--- config.mk ---
export PLATFORM = ihp-sg13g2
export DESIGN_NAME = a8_cycle_sequencer_flat
export DESIGN_NICKNAME = d
export VERILOG_FILES = /design/src/rtl/a8_pkg.sv /design/src/rtl/a8_cycle_sequencer_if.sv /design/src/rtl/a8_sat_counter.sv /design/src/rtl/a8_cycle_sequencer.sv /design/src/flat_wrapper.sv
export SDC_FILE = /design/constraint.sdc
export NUM_CORES = 1
export LEC_CHECK = 0
export ABC_AREA = 1
export BUFFER_PORTS_ARGS = -buffer_cell sg13g2_buf_2
export CAP_MARGIN = 20
export CORE_ASPECT_RATIO = 1.75
export CORE_MARGIN = 25
export CORE_UTILIZATION = 54
export DETAILED_ROUTE_END_ITERATION = 16
export PLACE_DENSITY = 0.86
export REMOVE_ABC_BUFFERS = 1
export SLEW_MARGIN = 25
export SYNTH_ARGS = -nofsm -noshare
export SYNTH_HDL_FRONTEND = slang
export SYNTH_SLANG_ARGS = --single-unit
--- constraint.sdc ---
create_clock -name clk -period 1.7 [get_ports clk]
set_clock_uncertainty 0.1 [all_clocks]
set_input_delay 0 -clock clk [delete_from_list [all_inputs] [get_ports clk]]
set_output_delay 0 -clock clk [all_outputs]
set_load 0.01 [all_outputs]
--- src/rtl/a8_pkg.sv ---
// Shared types and A8 bus timing constants for the cycle sequencer.
package a8_pkg;

  typedef enum logic [2:0] {
    IDLE,
    RD_REQ,
    RD_WAIT,
    RD_DRIVE,
    WR_WAIT,
    WR_REQ
  } seq_state_t;

  localparam int unsigned A8_CYCLE_NS        = 558;
  localparam int unsigned A8_ADDR_STROBE_NS  = 177;
  localparam int unsigned A8_WRITE_STROBE_NS = 422;
  localparam int unsigned A8_READ_STROBE_NS  = 486;
  localparam int unsigned CLK_PERIOD_NS      = 5;

  // Value returned on the A8 bus when no valid read data is available.
  localparam logic [7:0] A8_FLOAT_DATA = 8'hFF;

  function automatic logic win_hit(input logic [15:0] addr,
                                   input logic [15:0] base,
                                   input logic [15:0] mask);
    return (addr & mask) == (base & mask);
  endfunction

endpackage

--- src/rtl/a8_cycle_sequencer_if.sv ---
// Internal register-bus request/response channel between the sequencer and the register file.
interface a8_cycle_sequencer_if;
  logic       req_valid;
  logic       req_write;
  logic [7:0] req_addr;
  logic [7:0] req_wdata;
  logic       req_ready;
  logic       rsp_valid;
  logic [7:0] rsp_rdata;

  modport master (
    output req_valid, req_write, req_addr, req_wdata,
    input  req_ready, rsp_valid, rsp_rdata
  );

  modport slave (
    input  req_valid, req_write, req_addr, req_wdata,
    output req_ready, rsp_valid, rsp_rdata
  );
endinterface

--- src/rtl/a8_sat_counter.sv ---
// 8-bit event counter that sticks at 8'hFF; cleared only by synchronous reset.
module a8_sat_counter (
  input  logic       clk,
  input  logic       rst,
  input  logic       inc,
  output logic [7:0] cnt
);

  logic [7:0] cnt_q, cnt_d;

  always_comb begin
    cnt_d = cnt_q;
    if (inc && (cnt_q != 8'hFF)) begin
      cnt_d = cnt_q + 8'd1;
    end
  end

  always_ff @(posedge clk) begin
    if (rst) begin
      cnt_q <= '0;
    end else begin
      cnt_q <= cnt_d;
    end
  end

  assign cnt = cnt_q;

endmodule

--- src/rtl/a8_cycle_sequencer.sv ---
// Runs one register-bus handshake per A8 access to the cartridge window and drives/captures A8 data.
// One FSM; a single counter serves as response timeout and as data-hold timer after the cycle ends.
module a8_cycle_sequencer
  import a8_pkg::*;
#(
  parameter logic [15:0] WIN_BASE    = 16'hD100,
  parameter logic [15:0] WIN_MASK    = 16'hFF00,
  parameter int unsigned HOLD_CYCLES = 4,
  parameter int unsigned RSP_TIMEOUT = 64
) (
  input  logic                        clk,
  input  logic                        rst,
  input  logic                        a8_addr_strobe,
  input  logic                        a8_write_strobe,
  input  logic                        a8_read_strobe,
  input  logic                        a8_clk_falling,
  input  logic [15:0]                 a8_addr,
  input  logic                        a8_rw_n,
  input  logic [7:0]                  a8_data_in,
  output logic [7:0]                  a8_data_out,
  output logic                        a8_data_oe,
  a8_cycle_sequencer_if.master        rbus,
  output logic [7:0]                  err_late,
  output logic [7:0]                  err_overrun
);

  localparam logic [7:0] TMO_LAST = 8'(RSP_TIMEOUT - 1);
  localparam logic [7:0] HOLD_LD  = 8'(HOLD_CYCLES);

  seq_state_t state_q, state_d;
  logic [7:0] addr_q, addr_d;
  logic [7:0] wdata_q, wdata_d;
  logic       req_valid_q, req_valid_d;
  logic       req_write_q, req_write_d;
  logic [7:0] data_out_q, data_out_d;
  logic       oe_q, oe_d;
  logic [7:0] cnt_q, cnt_d;
  logic       hold_q, hold_d;
  logic       late_inc, ovr_inc;
  logic       tmo;

  assign tmo = (cnt_q == TMO_LAST);

  always_comb begin
    state_d     = state_q;
    addr_d      = addr_q;
    wdata_d     = wdata_q;
    req_valid_d = req_valid_q;
    req_write_d = req_write_q;
    data_out_d  = data_out_q;
    oe_d        = oe_q;
    cnt_d       = cnt_q;
    hold_d      = hold_q;
    late_inc    = 1'b0;
    ovr_inc     = 1'b0;

    unique case (state_q)
      IDLE: begin
        oe_d   = 1'b0;
        hold_d = 1'b0;
        if (a8_addr_strobe && win_hit(a8_addr, WIN_BASE, WIN_MASK)) begin
          addr_d = a8_addr[7:0];
          if (a8_rw_n) begin
            req_valid_d = 1'b1;
            req_write_d = 1'b0;
            cnt_d       = '0;
            state_d     = RD_REQ;
          end else begin
            state_d = WR_WAIT;
          end
        end
      end

      RD_REQ, RD_WAIT: begin
        cnt_d = cnt_q + 8'd1;
        if ((state_q == RD_REQ) && rbus.req_ready) begin
          req_valid_d = 1'b0;
          state_d     = RD_WAIT;
        end
        // A response sampled with the read strobe still counts as on time.
        if (rbus.rsp_valid && ((state_q == RD_WAIT) || rbus.req_ready)) begin
          data_out_d  = rbus.rsp_rdata;
          req_valid_d = 1'b0;
          oe_d        = a8_read_strobe;
          state_d     = RD_DRIVE;
        end else if (a8_read_strobe) begin
          data_out_d  = A8_FLOAT_DATA;
          req_valid_d = 1'b0;
          late_inc    = 1'b1;
          oe_d        = 1'b1;
          state_d     = RD_DRIVE;
        end else if (tmo) begin
          data_out_d  = A8_FLOAT_DATA;
          req_valid_d = 1'b0;
          state_d     = RD_DRIVE;
        end
      end

      RD_DRIVE: begin
        if (a8_read_strobe) begin
          oe_d = 1'b1;
        end
        if (hold_q) begin
          cnt_d = cnt_q - 8'd1;
          if (cnt_q <= 8'd1) begin
            oe_d    = 1'b0;
            hold_d  = 1'b0;
            state_d = IDLE;
          end
        end else if (a8_clk_falling) begin
          cnt_d  = HOLD_LD;
          hold_d = 1'b1;
        end
      end

      WR_WAIT: begin
        if (a8_write_strobe) begin
          wdata_d     = a8_data_in;
          req_valid_d = 1'b1;
          req_write_d = 1'b1;
          cnt_d       = '0;
          state_d     = WR_REQ;
        end else if (a8_clk_falling) begin
          state_d = IDLE;
        end
      end

      WR_REQ: begin
        cnt_d = cnt_q + 8'd1;
        // A new access cannot start until the pending write has drained.
        if (a8_addr_strobe) begin
          ovr_inc = 1'b1;
        end
        if (rbus.req_ready || tmo) begin
          req_valid_d = 1'b0;
          state_d     = IDLE;
        end
      end

      default: begin
        state_d     = IDLE;
        req_valid_d = 1'b0;
        oe_d        = 1'b0;
      end
    endcase
  end

  always_ff @(posedge clk) begin
    if (rst) begin
      state_q     <= IDLE;
      addr_q      <= '0;
      wdata_q     <= '0;
      req_valid_q <= 1'b0;
      req_write_q <= 1'b0;
      data_out_q  <= '0;
      oe_q        <= 1'b0;
      cnt_q       <= '0;
      hold_q      <= 1'b0;
    end else begin
      state_q     <= state_d;
      addr_q      <= addr_d;
      wdata_q     <= wdata_d;
      req_valid_q <= req_valid_d;
      req_write_q <= req_write_d;
      data_out_q  <= data_out_d;
      oe_q        <= oe_d;
      cnt_q       <= cnt_d;
      hold_q      <= hold_d;
    end
  end

  assign rbus.req_valid = req_valid_q;
  assign rbus.req_write = req_write_q;
  assign rbus.req_addr  = addr_q;
  assign rbus.req_wdata = wdata_q;
  assign a8_data_out    = data_out_q;
  assign a8_data_oe     = oe_q;

  a8_sat_counter u_err_late (
    .clk (clk),
    .rst (rst),
    .inc (late_inc),
    .cnt (err_late)
  );

  a8_sat_counter u_err_overrun (
    .clk (clk),
    .rst (rst),
    .inc (ovr_inc),
    .cnt (err_overrun)
  );

endmodule

--- src/flat_wrapper.sv ---
// flat-port wrapper written by rule: the top's interface ports become plain ports
module a8_cycle_sequencer_flat import a8_pkg::*;
#(
  parameter logic [15:0] WIN_BASE    = 16'hD100,
  parameter logic [15:0] WIN_MASK    = 16'hFF00,
  parameter int unsigned HOLD_CYCLES = 4,
  parameter int unsigned RSP_TIMEOUT = 64
)
  (clk, rst, a8_addr_strobe, a8_write_strobe, a8_read_strobe, a8_clk_falling, a8_addr, a8_rw_n, a8_data_in, a8_data_out, a8_data_oe, err_late, err_overrun, rbus_req_valid, rbus_req_write, rbus_req_addr, rbus_req_wdata, rbus_req_ready, rbus_rsp_valid, rbus_rsp_rdata);
  a8_cycle_sequencer_if rbus_i ();
  input  logic clk;
  input  logic rst;
  input  logic a8_addr_strobe;
  input  logic a8_write_strobe;
  input  logic a8_read_strobe;
  input  logic a8_clk_falling;
  input  logic [15:0] a8_addr;
  input  logic a8_rw_n;
  input  logic [7:0] a8_data_in;
  output logic [7:0] a8_data_out;
  output logic a8_data_oe;
  output logic [7:0] err_late;
  output logic [7:0] err_overrun;
  output wire logic [$bits(rbus_i.req_valid)-1:0] rbus_req_valid;
  output wire logic [$bits(rbus_i.req_write)-1:0] rbus_req_write;
  output wire logic [$bits(rbus_i.req_addr)-1:0] rbus_req_addr;
  output wire logic [$bits(rbus_i.req_wdata)-1:0] rbus_req_wdata;
  input wire logic [$bits(rbus_i.req_ready)-1:0] rbus_req_ready;
  input wire logic [$bits(rbus_i.rsp_valid)-1:0] rbus_rsp_valid;
  input wire logic [$bits(rbus_i.rsp_rdata)-1:0] rbus_rsp_rdata;
  assign rbus_req_valid = rbus_i.req_valid;
  assign rbus_req_write = rbus_i.req_write;
  assign rbus_req_addr = rbus_i.req_addr;
  assign rbus_req_wdata = rbus_i.req_wdata;
  assign rbus_i.req_ready = rbus_req_ready;
  assign rbus_i.rsp_valid = rbus_rsp_valid;
  assign rbus_i.rsp_rdata = rbus_rsp_rdata;
  a8_cycle_sequencer #(.WIN_BASE(WIN_BASE), .WIN_MASK(WIN_MASK), .HOLD_CYCLES(HOLD_CYCLES), .RSP_TIMEOUT(RSP_TIMEOUT)) u_core (.clk(clk), .rst(rst), .a8_addr_strobe(a8_addr_strobe), .a8_write_strobe(a8_write_strobe), .a8_read_strobe(a8_read_strobe), .a8_clk_falling(a8_clk_falling), .a8_addr(a8_addr), .a8_rw_n(a8_rw_n), .a8_data_in(a8_data_in), .a8_data_out(a8_data_out), .a8_data_oe(a8_data_oe), .rbus(rbus_i), .err_late(err_late), .err_overrun(err_overrun));
endmodule
==> flow_summary.toml <==
[synthesis]
syn_inst = 387
yosysUniqueCellTypes = 31
yosysSeqAreaShare = 0.493
syn_area_um2 = 5460
yosysWarnings = 1
syn_avg_cell_area_um2 = 14.1
synth-main-ff-cell = "dfrbpq_1"
ys_ff_latch = 55

[floorplan]
rows = 34
taps = 0
die-area_um2 = 23100
dieHeight_um = 183
io_pins = 84
coreArea_um2 = 9690
initial_core_util = 0.564
die_x_um = 126

[detailed_routing]
drt_first_pass_iters = 4
drc = 0
ant_nets = 0
vias_per_cell = 5.35
first_iter_violations = 177
wl_metal4_um = 705
wl_metal2_mm = 7.78
via_count = 3052
post_drt_wl_per_cell_um = 22.5
wl_metal3_mm = 4.34
wirelength_mm = 12.8

[critical_path]
cp-end-kind = "register"
criticalPathCategory = "reg2reg"
worstPathCellList = "nand3_1, nor2_1, o21ai_1, a21oi_1, dlygate4sd3_1"
crit_slowest_cell = "dlygate4sd3_1"
slowest_delay_ps = 370
path_buf_inv = 1
arrival_ps = 1570
worst_ep_required_time_ps = 1730
start_kind = "register"
cp_top_family = "simple AND/OR/NAND/NOR gates"
worstPathMaxFanout = 6

[sta]
hold_slack_ps = 15.2
setup_tns_ps = 0
drv_fanout = 0
hold_viol = 0
rsz0062_at_grt = "false"
slew_headroom = 0.893
setup_violations = 0
fmax_mhz = 648
tightest_slew_ps = 269
slew_viol_final = 0
finalCriticalPeriod_ps = 1540
min_period_over_period = 0.907

[clock_network]
insertion_delay_ps = 240
cts_resized = 0
cts_sinks = 55
cts_root_buf = "buf_4"
clk_path_buf_depth = 2
cts_setup_buffers = 0
cts_tree = "done"
htree_levels = 3
cts_made_buffers = 9
path_clk_slew_ps = 50

[placed_design]
port_buffers = 83
routabilityCongestion = 0.540
hpwl_mm = 9.89
placed_cell_area_um2 = 6630

[global_route]
overflow = 0
grt_pass1_wl_mm = 19.9
antenna_found_initial = 0
grt_max_degree = 9
grt_usage = 0.0789
grt_pass1_vias = 2983

[outcome]
status = "finished clean"

[finish]
layout_commonest_cell = "buf_2"
multi_input_area_um2 = 2400
syn2layout_area_growth_pct = 32.5
layout_common_cells = "buf_2, nor2_1, dfrbpq_1, tiehi"
fin_nets = 612
drive_above_1_share = 0.200
antennaDiodeCount = 0
nFillCells = 483
seq_area_um2 = 2690
final_cell_area_um2 = 7240

[power]
comb_power_share = 0.275
p_clk_frac = 0.130
p_int_mw = 2.62
seqPwrFrac = 0.595
p_per_area_nw_per_um2 = 500
peakVddDrop_mv = 5.41
p_leak_nw = 192
p_sw_frac = 0.277
switching_power_mw = 1.00

[min_path]
hp-class = "in2reg"

[job]
cap_violations = 0
==> tightest hold or removal path, stage by stage <==
cell and delay (ps):
buf_2 60, inv_1 80, nor3_2 90, inv_1 40, a21oi_1 50
==> layer usage <==
metal / global-route usage / part of all wire
Metal2: 0.239 / 0.61
Metal3: 0.0907 / 0.34
Metal4: 0.00380 / 0.055
Metal5: 0 / 0
==> logic make-up after synthesis <==
kind of cell,count (synthesis),synth area share
other cells,1,0.00133
compound gates,97,0.163
flops,55,0.493
simple gates,175,0.268
buf+inv,56,0.0661
xor+xnor,3,0.00797
==> through the flow <==
step | util | worst slack (ps) | cells | power (mW)
global route | 0.748 | 73.2 | 570 | 3.82
floorplan | - | 443 | 433 | 2.77
finish | 0.748 | 157 | 570 | 3.62
CTS | 0.748 | 164 | 570 | 3.62
global placement | 0.685 | 350 | 531 | 3.08
detailed placement | 0.685 | 284 | 531 | 3.12
==> cell usage after synthesis (all sizes together), types with 2 or more instances <==
| master | count | area (um2) |
|---|---|---|
| o21ai | 49 | 445 |
| buf | 8 | 85.3 |
| nor2b | 15 | 147 |
| and2 | 4 | 36.3 |
| a21oi | 46 | 423 |
| xnor2 | 2 | 29.0 |
| nand2 | 54 | 410 |
| nor2 | 60 | 454 |
| nand3 | 19 | 172 |
| nor3 | 13 | 132 |
| nand2b | 7 | 68.9 |
| dfrbpq | 55 | 2690 |
| inv | 48 | 276 |
==> final cells by class <==
class / count / share of cell area
clock inverters: 1 / 0.000752
inverters: 48 / 0.0381
multi-input cells: 275 / 0.331
clock buffers: 9 / 0.0180
tie cells: 55 / 0.0551
repair buffers: 127 / 0.184
flip-flops and latches: 55 / 0.372
==> power by group through the flow <==
stage	Sequential, mW	Clock [mW]	Combinational [mW]
detailed placement	2.18	0	0.940
global route	2.17	0.536	1.12
CTS	2.15	0.487	0.986
floorplan	2.18	0	0.591
finish	2.15	0.472	0.995
global placement	2.17	0	0.909
==> sequential cells by signal, summed over array words and instances (netlist names) <==
signal                    cells
u_core.rbus.req_valid         1
u_core.u_err_late.cnt         8
u_core.hold_q                 1
u_core.rbus.req_wdata         8
u_core.state_q                3
u_core.rbus.req_addr          8
u_core.a8_data_oe             1
u_core.a8_data_out            8
u_core.rbus.req_write         1
u_core.u_err_overrun.cnt      8
u_core.cnt_q                  8
==> what timing repair did <==
item	CTS	global route
setup endpoints to repair	0	0
hold endpoints to repair	37	0
hold buffers	29	0
==> path summary, 6_finish.rpt <==
kind                             endpoint  depth (start not counted)               startpoint  slack, ps
setup / recovery            u_core.hold_q                          5        u_core.state_q[0]        160
hold / removal      u_core.rbus.req_write                          5          a8_write_strobe         20
hold reg to reg   u_core.rbus.req_addr[5]                          2  u_core.rbus.req_addr[5]        190
setup reg to reg            u_core.hold_q                          5        u_core.state_q[0]        160
No activity file was read; power rests on OpenSTA's default activity.
